File: src/rtl/uart_frame_tx_pkg.sv
// Shared constants for the response-frame transmitter: state encoding, CRC-8
// polynomial, default framing bytes and a byte-serial CRC step.
package uart_frame_tx_pkg;

  localparam logic [1:0] ST_IDLE      = 2'd0;
  localparam logic [1:0] ST_ISSUE     = 2'd1;
  localparam logic [1:0] ST_WAIT_DONE = 2'd2;
  localparam logic [1:0] ST_GAP       = 2'd3;

  localparam logic [7:0] CRC8_POLY  = 8'h07;
  localparam logic [7:0] DEF_HEADER = 8'h80;
  localparam logic [7:0] DEF_TAIL   = 8'h55;

  // MSB-first, unreflected CRC-8 update over one byte.
  function automatic logic [7:0] crc8_next(input logic [7:0] crc, input logic [7:0] data);
    logic [7:0] c;
    c = crc ^ data;
    for (int i = 0; i < 8; i++) begin
      c = c[7] ? ((c << 1) ^ CRC8_POLY) : (c << 1);
    end
    return c;
  endfunction

endpackage

File: src/rtl/uart_frame_tx_crc8.sv
// Byte-serial CRC-8 accumulator; clear has priority over update.
module crc8
  import uart_frame_tx_pkg::*;
(
  input  logic       clk,
  input  logic       rst_n,
  input  logic       crc_en,
  input  logic       crc_clr,
  input  logic [7:0] data_in,
  output logic [7:0] crc_out
);

  logic [7:0] crc_q;
  logic [7:0] crc_d;

  always_comb begin
    crc_d = crc_q;
    if (crc_clr) begin
      crc_d = 8'h00;
    end else if (crc_en) begin
      crc_d = crc8_next(crc_q, data_in);
    end
  end

  always_ff @(posedge clk or negedge rst_n) begin
    if (!rst_n) begin
      crc_q <= 8'h00;
    end else begin
      crc_q <= crc_d;
    end
  end

  assign crc_out = crc_q;

endmodule

File: src/rtl/uart_frame_tx.sv
// Response-frame transmitter: HEADER, payload, optional CRC-8 and TAIL handed
// to a byte-level uart_tx one byte at a time with a programmable gap.
module uart_frame_tx
  import uart_frame_tx_pkg::*;
#(
  parameter int         MAX_BYTES  = 8,
  parameter int         LEN_W      = 4,
  parameter logic [7:0] HEADER     = DEF_HEADER,
  parameter logic [7:0] TAIL       = DEF_TAIL,
  parameter bit         CRC_EN     = 1'b1,
  parameter int         GAP_CYCLES = 16
) (
  input  logic                   clk_50M,
  input  logic                   rst_n,
  input  logic                   req,
  input  logic [LEN_W-1:0]       req_len,
  input  logic [8*MAX_BYTES-1:0] req_data,
  output logic                   frame_busy,
  output logic                   frame_done,
  output logic                   req_drop,
  output logic                   uart_tx_en,
  output logic [7:0]             uart_tx_data,
  input  logic                   uart_tx_busy,
  input  logic                   uart_tx_done,
  output logic [1:0]             dbg_state
);

  // Handshake: uart_tx_en is a single-cycle start strobe, accepted only while
  // uart_tx_busy was low in the preceding ISSUE cycle; uart_tx_data is valid
  // with the strobe and held until the next one; uart_tx_done is honoured
  // only while waiting on the byte just issued.

  localparam int IDX_W = $clog2(MAX_BYTES + 4);
  localparam int GAP_W = (GAP_CYCLES > 1) ? $clog2(GAP_CYCLES) : 1;

  logic [1:0]             state_q, state_d;
  logic [IDX_W-1:0]       idx_q, idx_d;
  logic [IDX_W-1:0]       len_q, len_d;
  logic [8*MAX_BYTES-1:0] data_q, data_d;
  logic [GAP_W-1:0]       gap_q, gap_d;
  logic                   tx_en_q, tx_en_d;
  logic [7:0]             tx_data_q, tx_data_d;
  logic                   done_q, done_d;
  logic                   drop_q, drop_d;

  logic                   crc_en;
  logic                   crc_clr;
  logic [7:0]             crc_out;
  logic [7:0]             pay_byte;
  logic [7:0]             cur_byte;
  logic                   is_payload;
  logic [IDX_W-1:0]       last_idx;
  logic [IDX_W-1:0]       len_clamp;

  assign len_clamp = (req_len > LEN_W'(MAX_BYTES)) ? IDX_W'(MAX_BYTES) : IDX_W'(req_len);

  // Frame byte at the current index: 0 = HEADER, 1..L = payload, then CRC, then TAIL.
  always_comb begin
    pay_byte = 8'h00;
    for (int i = 0; i < MAX_BYTES; i++) begin
      if (idx_q == IDX_W'(i + 1)) begin
        pay_byte = data_q[8*i +: 8];
      end
    end
    last_idx   = len_q + (CRC_EN ? IDX_W'(2) : IDX_W'(1));
    is_payload = (idx_q != '0) && (idx_q <= len_q);
    if (idx_q == '0) begin
      cur_byte = HEADER;
    end else if (is_payload) begin
      cur_byte = pay_byte;
    end else if (CRC_EN && (idx_q == len_q + IDX_W'(1))) begin
      cur_byte = crc_out;
    end else begin
      cur_byte = TAIL;
    end
  end

  always_comb begin
    state_d   = state_q;
    idx_d     = idx_q;
    len_d     = len_q;
    data_d    = data_q;
    gap_d     = gap_q;
    tx_en_d   = 1'b0;
    tx_data_d = tx_data_q;
    done_d    = 1'b0;
    drop_d    = 1'b0;
    crc_en    = 1'b0;
    crc_clr   = 1'b0;
    case (state_q)
      ST_IDLE: begin
        if (req) begin
          data_d  = req_data;
          len_d   = len_clamp;
          idx_d   = '0;
          crc_clr = 1'b1;
          state_d = ST_ISSUE;
        end
      end
      ST_ISSUE: begin
        if (!uart_tx_busy) begin
          tx_data_d = cur_byte;
          tx_en_d   = 1'b1;
          crc_en    = is_payload;
          state_d   = ST_WAIT_DONE;
        end
      end
      ST_WAIT_DONE: begin
        if (uart_tx_done) begin
          if (idx_q == last_idx) begin
            done_d  = 1'b1;
            state_d = ST_IDLE;
          end else begin
            idx_d   = idx_q + IDX_W'(1);
            gap_d   = '0;
            state_d = (GAP_CYCLES == 0) ? ST_ISSUE : ST_GAP;
          end
        end
      end
      ST_GAP: begin
        if (gap_q == GAP_W'(GAP_CYCLES - 1)) begin
          state_d = ST_ISSUE;
        end else begin
          gap_d = gap_q + GAP_W'(1);
        end
      end
      default: state_d = ST_IDLE;
    endcase
    if (req && (state_q != ST_IDLE)) begin
      drop_d = 1'b1;
    end
  end

  always_ff @(posedge clk_50M or negedge rst_n) begin
    if (!rst_n) begin
      state_q   <= ST_IDLE;
      idx_q     <= '0;
      len_q     <= '0;
      data_q    <= '0;
      gap_q     <= '0;
      tx_en_q   <= 1'b0;
      tx_data_q <= 8'h00;
      done_q    <= 1'b0;
      drop_q    <= 1'b0;
    end else begin
      state_q   <= state_d;
      idx_q     <= idx_d;
      len_q     <= len_d;
      data_q    <= data_d;
      gap_q     <= gap_d;
      tx_en_q   <= tx_en_d;
      tx_data_q <= tx_data_d;
      done_q    <= done_d;
      drop_q    <= drop_d;
    end
  end

  crc8 u_crc8 (
    .clk     (clk_50M),
    .rst_n   (rst_n),
    .crc_en  (crc_en),
    .crc_clr (crc_clr),
    .data_in (cur_byte),
    .crc_out (crc_out)
  );

  assign frame_busy   = (state_q != ST_IDLE);
  assign frame_done   = done_q;
  assign req_drop     = drop_q;
  assign uart_tx_en   = tx_en_q;
  assign uart_tx_data = tx_data_q;
  assign dbg_state    = state_q;

endmodule

File: config.mk
export PLATFORM = asap7
export DESIGN_NAME = uart_frame_tx
export DESIGN_NICKNAME = d
export VERILOG_FILES = /design/src/rtl/uart_frame_tx_pkg.sv /design/src/rtl/uart_frame_tx_crc8.sv /design/src/rtl/uart_frame_tx.sv
export SDC_FILE = /design/constraint.sdc
export NUM_CORES = 1
export LEC_CHECK = 0
export BUFFER_PORTS_ARGS = -buffer_cell BUFx2_ASAP7_75t_R
export CAP_MARGIN = 20
export CORE_AREA = 1 1 15.7 15.9
export CORNER = WC
export DETAILED_ROUTE_END_ITERATION = 6
export DIE_AREA = 0 0 16.7 16.9
export MAX_ROUTING_LAYER = M5
export SETUP_SLACK_MARGIN = 5.0
export SLEW_MARGIN = 15
export SYNTH_ARGS = -nofsm -noshare
export SYNTH_HDL_FRONTEND = slang
export SYNTH_SLANG_ARGS = --single-unit
File: constraint.sdc
# times in ps, capacitances in fF
create_clock -name clk_50M -period 795 [get_ports clk_50M]
set_input_delay 79.5 -clock clk_50M [delete_from_list [all_inputs] [get_ports clk_50M]]
set_output_delay 79.5 -clock clk_50M [all_outputs]
set_load 0.5 [all_outputs]
* Word-level counts from Yosys, hierarchy flattened *
Cells that the tools add are included.

operators by class
  multiplexer cells = 46
  $add $sub $neg = 4
  reductions and logical operators = 14
  magnitude comparators = 2
  equal/unequal tests = 20
  bitwise operators = 10

operators with widths
  cell                 number
  $mux 8               13
  $mux 4               7
  $mux 3               8
  $not 3->3            8
  $eq 4x3->1 const B   4
  $pmux 4 s2           2
  $add 4x1->4 const B  3
  $ne 2x2->1 const B   6
  $reduce_and 4->1     3
  $mux 1               10
  $mux 2               5
  $eq 4x2->1 const B   2
  $eq 4x4->1           2
  $eq 4x4->1 const B   2
  $pmux 2 s4           1
  $reduce_bool 2->1    4
  $xor 8x8->8          1
  $add 4x2->4 const B  1
  $eq 2x2->1 const B   2
  $eq 4x1->1 const B   1
  $gt 4x4->1 const B   1
  $le 4x4->1           1
  $logic_not 4->1      1
  $reduce_and 2->1     2
  5 further kinds      6

word-level totals
  input port bits = 73
  word-level logic and storage cells = 106
  register bits after elaboration = 97

* Logic depth before layout (Yosys ltp) *
Gate-level depths: netlist (run 1).

  depth after elaboration = 30
  depth in mapped cells = 12

* By module *
A second synthesis (run 1) with hierarchy kept.

second synthesis, totals
  cell total of the unflattened synthesis = 580
  area, all modules = 82.742 sq um

modules (own cells, without submodules)
  module         area each (sq um)  cells an instance  seq. area each (sq um)  times used
  uart_frame_tx  73.104             514                33.738                  1
  crc8           9.637              66                 3.033                   1

* Worst setup path before layout (run 1) *
No wires, ideal clock.

  path kind = register to register
  from = register idx_q[2]
  to = register u_crc8.crc_q[5], in the netlist u_crc8.crc_out[5]
  period minus slack after synthesis = 571.9 ps
  cell stages (with the launch flop) = 11
  setup time = 38.5 ps
  path slack = 223.1 ps
  arrival = 533.4 ps
  data required time = 756.5 ps
  cells stage by stage = DFFASRHQNx1 > BUFx4f > BUFx3 > OR4x1 > OA22x2 > AND4x1 > OR3x1 > OA21x2 > XNOR2x1 > XOR2x2 > OAI21x1

on the way
  cells in the longest elaborated chain, start to end = 19
  elaborated cells between the ends (all ways) = 35

RTL lines
  element                     line                      RTL
  from (decl)                 uart_frame_tx.sv:37       logic [IDX_W-1:0] idx_q, idx_d;
  from (signal assigned)      uart_frame_tx.sv:147      idx_q <= idx_d;
  $eq 4x1->1                  uart_frame_tx.sv:61       if (idx_q == IDX_W'(i + 1)) begin
  $mux 8 (8 in a row)         uart_frame_tx.sv:61
  $mux 8                      uart_frame_tx.sv:69       end else if (is_payload) begin
  $mux 8                      uart_frame_tx.sv:67       if (idx_q == '0) begin
  $xor 8x8->8                 uart_frame_tx_pkg.sv:17   c = crc ^ data;
  $mux 3                      uart_frame_tx_pkg.sv:19   c = c[7] ? ((c << 1) ^ CRC8_POLY) : (c << 1);
  $not 3->3 (no source line)  -
  $mux 3                      uart_frame_tx_pkg.sv:19
  $not 3->3 (no source line)  -
  $mux 3                      uart_frame_tx_pkg.sv:19
  $mux 8                      uart_frame_tx_crc8.sv:20  end else if (crc_en) begin
  $mux 8                      uart_frame_tx_crc8.sv:18  if (crc_clr) begin
  to (signal assigned)        uart_frame_tx_crc8.sv:29  crc_q <= crc_d;
  to (decl)                   uart_frame_tx_crc8.sv:13  logic [7:0] crc_q;

Parallel ways exist; a longest one is shown, timed or not. The select of a mux whose other input is x is not followed.
A chain may end at the register's enable or synchronous reset.

* Final worst setup path (run 1) *
  from = register idx_q[2]
  to = register u_crc8.crc_q[4], in the netlist u_crc8.crc_out[4]

Same word-level chain as after synthesis.

==> results of run 1 <==
[cells in the final DEF (no fill, tap or decap), types with 7 or more instances in the layout]
master,count
OA21x2,20
OA22x2,9
AOI21x1,8
XNOR2x1,11
NOR2x1,55
AO21x1,84
AND2x2,28
INVx1,53
BUFx4,10
AND4x1,15
TIEHIx1,97
OAI21x1,9
OR2x2,8
OR3x1,24
OR4x1,27
DFFASRHQNx1,97
AND3x1,17
OA211x2,7
BUFx2,108
NAND2x1,20
[cells by family after synthesis]
family / share of synthesized area
and+or+nand+nor: 0.238
other: 0.000542
buffers and inverters: 0.0691
xor gates and xnor gates: 0.0403
DFF: 0.455
AOI/OAI and AO/OA: 0.196
[power groups by stage]
stage / combinational, uW / sequential (uW) / clock [uW]
finish: 384 / 230 / 67.9
floorplan: 351 / 219 / 0
global route: 404 / 234 / 72.7
detailed placement: 382 / 233 / 0
global placement: 378 / 233 / 0
CTS: 383 / 230 / 69.2
[stage by stage]
stage,setup slack [ps],cells
after floorplan,223,664
after global placement,138,832
after detailed placement,128,832
after CTS,124,848
after global routing,99.9,862
final,121,862
[flip-flops by register name, indices dropped and copies added (netlist names)]
signal / flops
req_drop: 1
data_q: 64
frame_done: 1
u_crc8.crc_out: 8
idx_q: 4
uart_tx_data: 8
dbg_state: 2
gap_q: 4
uart_tx_en: 1
len_q: 4
[worst max-delay path: stages, from the launching register on]
cell	delay [ps]
DFFASRHQNx1	155
XNOR2x2	82
AND2x2	34
AO32x1	102
BUFx3	63
AO31x2	39
AOI21x1	22
AOI21x1	28
XNOR2x1	48
XOR2x1	45
OAI21x1	20
[layout make-up]
cell class / count / area [um2] / share of cell area
timing repair buffer: 113 / 8.38 / 0.0881
clock inverter: 3 / 0.248 / 0.00260
clock buffer: 13 / 1.65 / 0.0173
tap: 108 / 3.15 / 0.0331
multi-input combinational: 377 / 38.4 / 0.403
inverter: 54 / 2.38 / 0.0250
tie: 97 / 4.24 / 0.0446
sequential: 97 / 36.8 / 0.386
[final timing paths]
kind	startpoint	end	slack (ps)	cells after the start
worst max-delay path	idx_q[2]	u_crc8.crc_out[4]	121	10
worst min-delay path	req_data[4]	data_q[4]	7	2
worst max register to register	idx_q[2]	u_crc8.crc_out[4]	121	10
worst min register to register	uart_tx_data[4]	uart_tx_data[4]	81	1
max in group asynchronous	rst_n	idx_q[3]	597	2
min in group asynchronous	rst_n	uart_tx_en	14	1
[timing repair]
item	in CTS	in global routing
hold buffers	0	14
setup endpoints to repair	0	0
hold endpoints to repair	0	14
[routing by layer]
metal  share of wire  global-route usage  vias to the layer above
M5             0.033              0.0255                        0
M6                 0                   -                        0
M7                 0                   -                        -
M1                 -                   -                     2195
M3              0.46               0.140                      353
M4             0.077              0.0188                       50
M2              0.43               0.190                     3245
==> flow_summary_export.csv, run 1 <==
group,metric,value,unit
timing,final-hold-violation-count,0,
logic_synthesis,seq_area_frac_synth,0.455,
cts,cts_resized,0,
placement,gp_congestion,0.644,
cts,cts_tree,"done",
floorplan,start_util,0.379,
route,drt_drc_violations_left,0,
route,drt_wl_total,1730,um
floorplan,core_region_area,213,um2
logic_synthesis,synth_area,80.8,um2
route,wl_per_cell,2.00,um
timing,max_freq,1480,MHz
status,status,"finished clean",
logic_synthesis,netlist.top_cell.by_area,"DFFASRHQNx1",
setup_path,end_kind,"register",
logic_synthesis,yosys-top-cells-area,"DFFASRHQNx1 46%, AO21x1 9.1%, NOR2x1 6.0%",
finish,n_antenna_cell,0,
setup_path,arrival,736,ps
logic_synthesis,ys_warn_count,1,
route,drt_pass1_iterations,4,
finish,nNetsFinal,822,
floorplan,fp-row-count,54,
finish,fin_area,95.2,um2
power_and_ir_drop,ir_worst_vdd,2480,uV
cts,cts_inserted_buffers,9,
cts,cts_setup_buffers,0,
logic_synthesis,synth_cell_types,42,
power_and_ir_drop,switching_share,0.397,
route,wl_m2,742,um
finish,syn2layout_area_growth,17.9,%
cts,ctsLongestPathBuffers,2,
timing,fin_crit_sh,0.848,
power_and_ir_drop,finalPower,682,uW
global_route,grt_pass1_wl,2760,um
timing,setup_violations,0,
logic_synthesis,synth_seq_cells,97,
logic_synthesis,synth_ff_type,"DFFASRHQNx1",
power_and_ir_drop,p_int,410,uW
global_route,grtUsageTotal,0.0988,
timing,finClkSkew,7.16,ps
timing,slew_headroom,0.0823,
placement,dp_hpwl,1320,um
timing,rsz0062_at_grt,"false",
cts,root_buffer,"BUFx4",
global_route,first_global_vias,5326,
timing,fin_setup_tns,0,ps
global_route,grt_overflow_total,0,
route,routed-wl-m4,132,um
power_and_ir_drop,switchingPower,271,uW
timing,slew_violations,0,
power_and_ir_drop,clockPowerShare,0.100,
logic_synthesis,yosys-top-cells-count,"97 x DFFASRHQNx1, 84 x AO21x1, 55 x NOR2x1, 53 x INVx1",
floorplan,die_area,282,um2
finish,fill_cells,1133,
route,drtIter0Drc,172,
finish,drive_gt1_frac,0.284,
timing,tightest_slew,294,ps
placement,placement.io_buffers,86,
cts,cts.sinks,97,
logic_synthesis,async_flop_share,1.00,
timing,hold_ws,7.24,ps
setup_path,worstSetupStartpointType,"register",
floorplan,io_pins,87,
logic_synthesis,postSynthCellCount,568,
placement,placed_cell_area,92.3,um2
floorplan,chipWidth,16.7,um
power_and_ir_drop,seqPwrFrac,0.337,
cts,htree_levels,3,
route,via_per_inst,6.78,
power_and_ir_drop,leakage,0.896,uW
power_and_ir_drop,p_per_area,7170,nW/um2
job,drv_cap,0,
setup_path,worstPathMaxFanout,13,
cts,clk_pin_slew,41,ps
route,vias,5843,
global_route,grt_max_degree,85,
timing,period_minus_slack,674,ps
logic_synthesis,synth_top_area_share,0.455,
min_path,min_path_type,"input pin to register",
route,dr_wl_m3,793,um
finish,post-route-util,0.446,
floorplan,die_y,16.9,um
power_and_ir_drop,combPwrFrac,0.563,
cts,clk_latency,97,ps
logic_synthesis,yosysMostFrequentCell,"DFFASRHQNx1",
logic_synthesis,syn_avg_cell_area,0.142,um2
route,antenna_left,0,
setup_path,required,857,ps
setup_path,path_class,"register to register",
Power figures use the tool's default switching activity.
==> run 2, diff against run 1 <==
==> constraint.sdc (replaced) <==
# times in ps, capacitances in fF
create_clock -name clk_50M -period 670 [get_ports clk_50M]
set_input_delay 67 -clock clk_50M [delete_from_list [all_inputs] [get_ports clk_50M]]
set_output_delay 67 -clock clk_50M [all_outputs]
set_load 0.5 [all_outputs]
==> run 2 against run 1 <==
  * Critical path depth stayed put
  * Combinational power is 22% higher
  * Sequential share of layout area is 1.3 points lower
  * Global-route usage is 0.40 points higher
  * Highest routed layer unchanged
==> flow_summary_export.csv, run 2 (synthesis results as in run 1) <==
group,metric,value,unit
status,status,"finished clean",
setup_path,critPathSlowestCell,"DFFASRHQNx1",
cts,cts_hold_buf,48,
cts,htree_levels,3,
finish,final_common_cell,"BUFx2",
power_and_ir_drop,ir_worst_vdd,2550,uV
power_and_ir_drop,switching_share,0.396,
setup_path,path_buf_inv,1,
timing,tightest_slew,209,ps
floorplan,die_area,282,um2
route,drt_pass1_iterations,4,
cts,ctsLongestPathBuffers,2,
power_and_ir_drop,switchingPower,326,uW
finish,largest_register,"data_q",
floorplan,die_y,16.9,um
cts,root_buffer,"BUFx4",
global_route,grt_overflow_total,0,
setup_path,path_cells,"XNOR2x1 -> AND2x2 -> AO32x1 -> BUFx3 -> AOI211x1 -> OA31x2 -> AOI21x1 -> XNOR2x1 -> XOR2x1 -> OAI21x1",
finish,syn2layout_area_growth,22.0,%
setup_path,r2r-end,"u_crc8.crc_out[3]",
finish,largest_register_ffs,64,
finish,drive_gt1_frac,0.322,
finish,nNetsFinal,864,
setup_path,required,733,ps
power_and_ir_drop,combPwrFrac,0.572,
power_and_ir_drop,clockPowerShare,0.103,
cts,clk_latency,98,ps
power_and_ir_drop,seqPwrFrac,0.325,
setup_path,critPathTopFamily,"compound AO/OA/AOI/OAI gates",
setup_path,end_kind,"register",
cts,cts_setup_buffers,0,
setup_path,timing.rr.start,"idx_q[3]",
placement,dp_hpwl,1350,um
finish,n_antenna_cell,0,
timing,slew_violations,0,
setup_path,r2r_cells,10,
global_route,first_global_vias,5703,
timing,finClkSkew,8.22,ps
job,drv_cap,0,
setup_path,path_class,"register to register",
timing,final-hold-violation-count,0,
placement,gp_congestion,0.608,
floorplan,core_region_area,213,um2
global_route,grt_max_degree,53,
setup_path,cp.depth,10,
setup_path,rrSetupSlack,32,ps
cts,clk_pin_slew,42,ps
global_route,grtUsageTotal,0.103,
floorplan,chipWidth,16.7,um
timing,slew_headroom,0.347,
timing,setup_violations,0,
floorplan,fp-row-count,54,
floorplan,start_util,0.379,
power_and_ir_drop,p_int,495,uW
timing,rsz0062_at_grt,"false",
cts,cts_tree,"done",
route,via_per_inst,6.73,
setup_path,worstPathMaxFanout,9,
cts,cts_resized,0,
setup_path,arrival,700,ps
power_and_ir_drop,finalPower,822,uW
cts,cts_inserted_buffers,9,
route,antenna_left,0,
timing,period_minus_slack,638,ps
setup_path,max_stage_delay,140,ps
setup_path,worstSetupStartpointType,"register",
route,vias,6082,
cts,cts.sinks,97,
min_path,min_path_type,"input pin to register",
timing,fin_crit_sh,0.952,
route,drt_wl_total,1810,um
power_and_ir_drop,p_per_area,8340,nW/um2
route,drt_drc_violations_left,0,
route,drtIter0Drc,193,
setup_path,worstSetupEndpoint,"u_crc8.crc_out[3]",
global_route,grt_pass1_wl,2880,um
finish,fill_cells,1106,
finish,final_cell_mix,"146 x BUFx2, 97 x DFFASRHQNx1, 97 x TIEHIx1",
route,wl_per_cell,2.00,um
placement,placement.io_buffers,86,
setup_path,worstSetupStartpoint,"idx_q[3]",
setup_path,cpMostUsedCell,"XNOR2x1",
timing,fin_setup_tns,0,ps
floorplan,io_pins,87,
power_and_ir_drop,leakage,0.949,uW
timing,max_freq,1570,MHz
## run 2: cell types whose count changed in the layout (fill, tap and decap cells not counted)
cell,previous run,this run
BUFx2,108,146
INVx3,1,0
BUFx3,3,4
BUFx8,3,1
BUFx6f,1,2
BUFx5,0,3
INVx5,0,1
BUFx10,1,3
INVx4,2,1
## run 2: through the flow
stage | hold slack [ps] | setup WS, ps | instance area, um2 | utilization | std cells
6_report | 14.0 | 32.3 | 98.5 | 0.462 | 904
5_1_grt | 5.66 | 11.1 | 98.5 | 0.462 | 904
4_1_cts | 1.10 | 33.7 | 98.4 | 0.461 | 902
3_5_place_dp | 83.7 | 37.2 | 92.9 | 0.435 | 838
3_3_place_gp | 83.0 | 45.1 | 92.9 | 0.435 | 838
2_1_floorplan | 38.8 | 98.1 | 85.0 | - | 664
## run 2: worst min path at each step
stage	start	end	slack [ps]	cells after the start
2_1_floorplan	rst_n	data_q[0]	39	0
3_3_place_gp	uart_tx_data[4]	uart_tx_data[4]	83	1
3_5_place_dp	uart_tx_data[4]	uart_tx_data[4]	84	1
4_1_cts	rst_n	uart_tx_en	1	1
5_1_grt	req_len[1]	len_q[1]	6	3
6_report	req_len[0]	len_q[0]	14	3
## run 2: power groups by stage
stage	combinational [uW]	clock [uW]	sequential [uW]
floorplan	417	0	259
global placement	460	0	270
detailed placement	466	0	271
CTS	470	86.1	267
global route	494	89.8	271
finish	470	84.4	268
## run 2: worst register-to-register path: cells and delay by family, from the launching register on
kind | cells | stage delay [ps]
and+or+nand+nor | 1 | 46
DFF | 1 | 140
AOI/OAI and AO/OA | 5 | 210
xor gates and xnor gates | 3 | 146
buffers and inverters | 1 | 63
## run 2: layer usage
metal,GRT usage,vias up,wire [um]
M7,-,-,0
M6,-,0,0
M5,0.0227,0,48
M4,0.0164,49,128
M3,0.150,357,843
M2,0.198,3394,786
M1,-,2282,-
## run 2: cell type report
cell class	instances	area, um2	area share
repair buffers	155	11.7	0.118
clock buffers	14	1.78	0.0181
clock inverters	2	0.190	0.00192
well taps	108	3.15	0.0320
flip-flops and latches	97	36.8	0.373
tie cells	97	4.24	0.0431
multi-input cells	377	38.4	0.389
inverters	54	2.38	0.0241
==> run 3, diff against run 2 <==
--- a/config.mk
+++ b/config.mk
@@ -12,6 +12,7 @@
 export DETAILED_ROUTE_END_ITERATION = 6
 export DIE_AREA = 0 0 16.7 16.9
 export MAX_ROUTING_LAYER = M5
+export PLACE_DENSITY = 0.62
 export SETUP_SLACK_MARGIN = 5.0
 export SLEW_MARGIN = 15
 export SYNTH_ARGS = -nofsm -noshare
==> run 3 against run 2 <==
  * Global-route usage is 0.050 points higher
  * Setup slack worse by 0.72 ps
  * Routed wire length is 0.89% lower
  * Combinational power is 1% lower
==> flow_summary_export.csv, run 3 (synthesis results as in run 1) <==
group,metric,value,unit
timing,rsz0062_at_grt,"false",
setup_path,timing.rr.start,"idx_q[0]",
power_and_ir_drop,p_int,484,uW
floorplan,die_area,282,um2
placement,dp_hpwl,1360,um
floorplan,fp-row-count,54,
power_and_ir_drop,leakage,0.941,uW
timing,period_minus_slack,638,ps
global_route,grt_pass1_wl,2860,um
power_and_ir_drop,switching_share,0.403,
timing,tightest_slew,194,ps
floorplan,io_pins,87,
min_path,min_path_type,"input pin to register",
power_and_ir_drop,seqPwrFrac,0.334,
finish,final_common_cell,"BUFx2",
cts,ctsLongestPathBuffers,2,
setup_path,end_kind,"register",
power_and_ir_drop,p_per_area,8270,nW/um2
timing,finClkSkew,7.28,ps
route,vias,6033,
setup_path,rrSetupSlack,32,ps
power_and_ir_drop,ir_worst_vdd,2650,uV
finish,fill_cells,1136,
placement,gp_congestion,0.660,
cts,clk_latency,97,ps
finish,final_cell_mix,"146 x BUFx2, 97 x DFFASRHQNx1, 97 x TIEHIx1",
setup_path,path_buf_inv,1,
timing,fin_setup_tns,0,ps
setup_path,cp.depth,10,
cts,cts.sinks,97,
global_route,first_global_vias,5690,
route,drt_pass1_iterations,4,
finish,syn2layout_area_growth,21.6,%
timing,fin_crit_sh,0.953,
timing,hold_ws,12.3,ps
power_and_ir_drop,switchingPower,328,uW
finish,drive_gt1_frac,0.321,
timing,slew_violations,0,
timing,max_freq,1570,MHz
floorplan,die_y,16.9,um
timing,slew_headroom,0.392,
global_route,grt_overflow_total,0,
route,wl_m2,758,um
power_and_ir_drop,combPwrFrac,0.571,
finish,largest_register,"data_q",
status,status,"finished clean",
cts,cts_tree,"done",
setup_path,worstPathMaxFanout,21,
route,wl_per_cell,1.98,um
setup_path,worstSetupStartpointType,"register",
placement,dp_cells,836,
setup_path,r2r-end,"u_crc8.crc_out[7]",
setup_path,max_stage_delay,123,ps
global_route,grt_max_degree,59,
route,via_per_inst,6.68,
setup_path,path_class,"register to register",
route,antenna_left,0,
global_route,grtUsageTotal,0.103,
finish,post-route-util,0.460,
setup_path,critPathSlowestCell,"DFFASRHQNx1",
setup_path,path_cells,"BUFx3 -> NOR2x1 -> AND4x1 -> OR4x1 -> OR4x1 -> OA21x2 -> XNOR2x1 -> XNOR2x1 -> NOR2x1 -> OA21x2",
setup_path,required,739,ps
placement,placement.io_buffers,86,
setup_path,critPathTopFamily,"simple AND/OR/NAND/NOR gates",
timing,final-hold-violation-count,0,
floorplan,core_region_area,213,um2
setup_path,worstSetupEndpoint,"u_crc8.crc_out[7]",
route,drtIter0Drc,123,
setup_path,r2r_cells,10,
setup_path,arrival,707,ps
timing,setup_violations,0,
job,drv_cap,0,
floorplan,start_util,0.379,
route,dr_wl_m3,834,um
cts,htree_levels,3,
finish,nNetsFinal,863,
finish,n_antenna_cell,0,
finish,instances_no_fill,903,
power_and_ir_drop,clockPowerShare,0.095,
cts,cts_inserted_buffers,9,
route,drt_wl_total,1790,um
min_path,min_from,"req_len[2]",
floorplan,chipWidth,16.7,um
cts,clk_pin_slew,43,ps
setup_path,worstSetupStartpoint,"idx_q[0]",
route,routed-wl-m4,131,um
finish,largest_register_ffs,64,
cts,root_buffer,"BUFx4",
route,drt_drc_violations_left,0,
-- run 3: changes by cell type in the layout (fill, tap and decap cells not counted) --
cell / previous run / this run
INVx6: 0 / 1
BUFx10: 3 / 1
BUFx3: 4 / 3
BUFx5: 3 / 1
INVx3: 0 / 2
BUFx6f: 2 / 3
-- run 3: area by class of cell --
cell class	instances	area, um2	share of cell area
clock buffers	11	1.30	0.0132
inverters	54	2.38	0.0242
flip-flops and latches	97	36.8	0.374
well taps	108	3.15	0.0321
tie cells	97	4.24	0.0432
clock inverters	5	0.452	0.00460
multi-input cells	377	38.4	0.391
repair buffers	154	11.6	0.118
-- run 3: layer usage --
metal	GRT usage	part of all wire
M2	0.195	0.42
M3	0.151	0.47
M4	0.0170	0.073
M5	0.0268	0.036
M6	-	0
M7	-	0
-- run 3: worst register-to-register path, stage by stage (launching register included) --
cell and delay [ps]:
DFFASRHQNx1 123, BUFx3 75, NOR2x1 58, AND4x1 42, OR4x1 71, OR4x1 63, OA21x2 40, XNOR2x1 41
XNOR2x1 40, NOR2x1 20, OA21x2 37
-- run 3: how the worst min path moves through the flow --
stage,to,cells after the start
5_1_grt,len_q[0],3
2_1_floorplan,data_q[0],0
3_3_place_gp,uart_tx_data[4],1
6_report,len_q[2],3
3_5_place_dp,uart_tx_data[4],1
4_1_cts,len_q[2],3
-- run 3: metrics by stage --
stage,power (uW),instance area (um2),setup WS (ps)
6_report,813,98.2,31.6
5_1_grt,846,98.2,11.0
4_1_cts,814,98.1,21.9
3_5_place_dp,734,92.7,30.6
3_3_place_gp,727,92.7,41.8
2_1_floorplan,676,85.0,98.1
-- run 3: what timing repair did --
action	in CTS	in global routing
endpoints found under the setup margin	0	1
hold buffers	50	0
setup buffers	0	1
resized for setup	0	0
hold endpoints to repair	56	0
-- run 3: power groups by stage --
stage | Sequential (uW) | Combinational, uW | Clock (uW)
finish | 271 | 464 | 77.2
global route | 275 | 488 | 82.7
CTS | 271 | 464 | 78.7
detailed placement | 274 | 460 | 0
global placement | 275 | 452 | 0
floorplan | 259 | 417 | 0
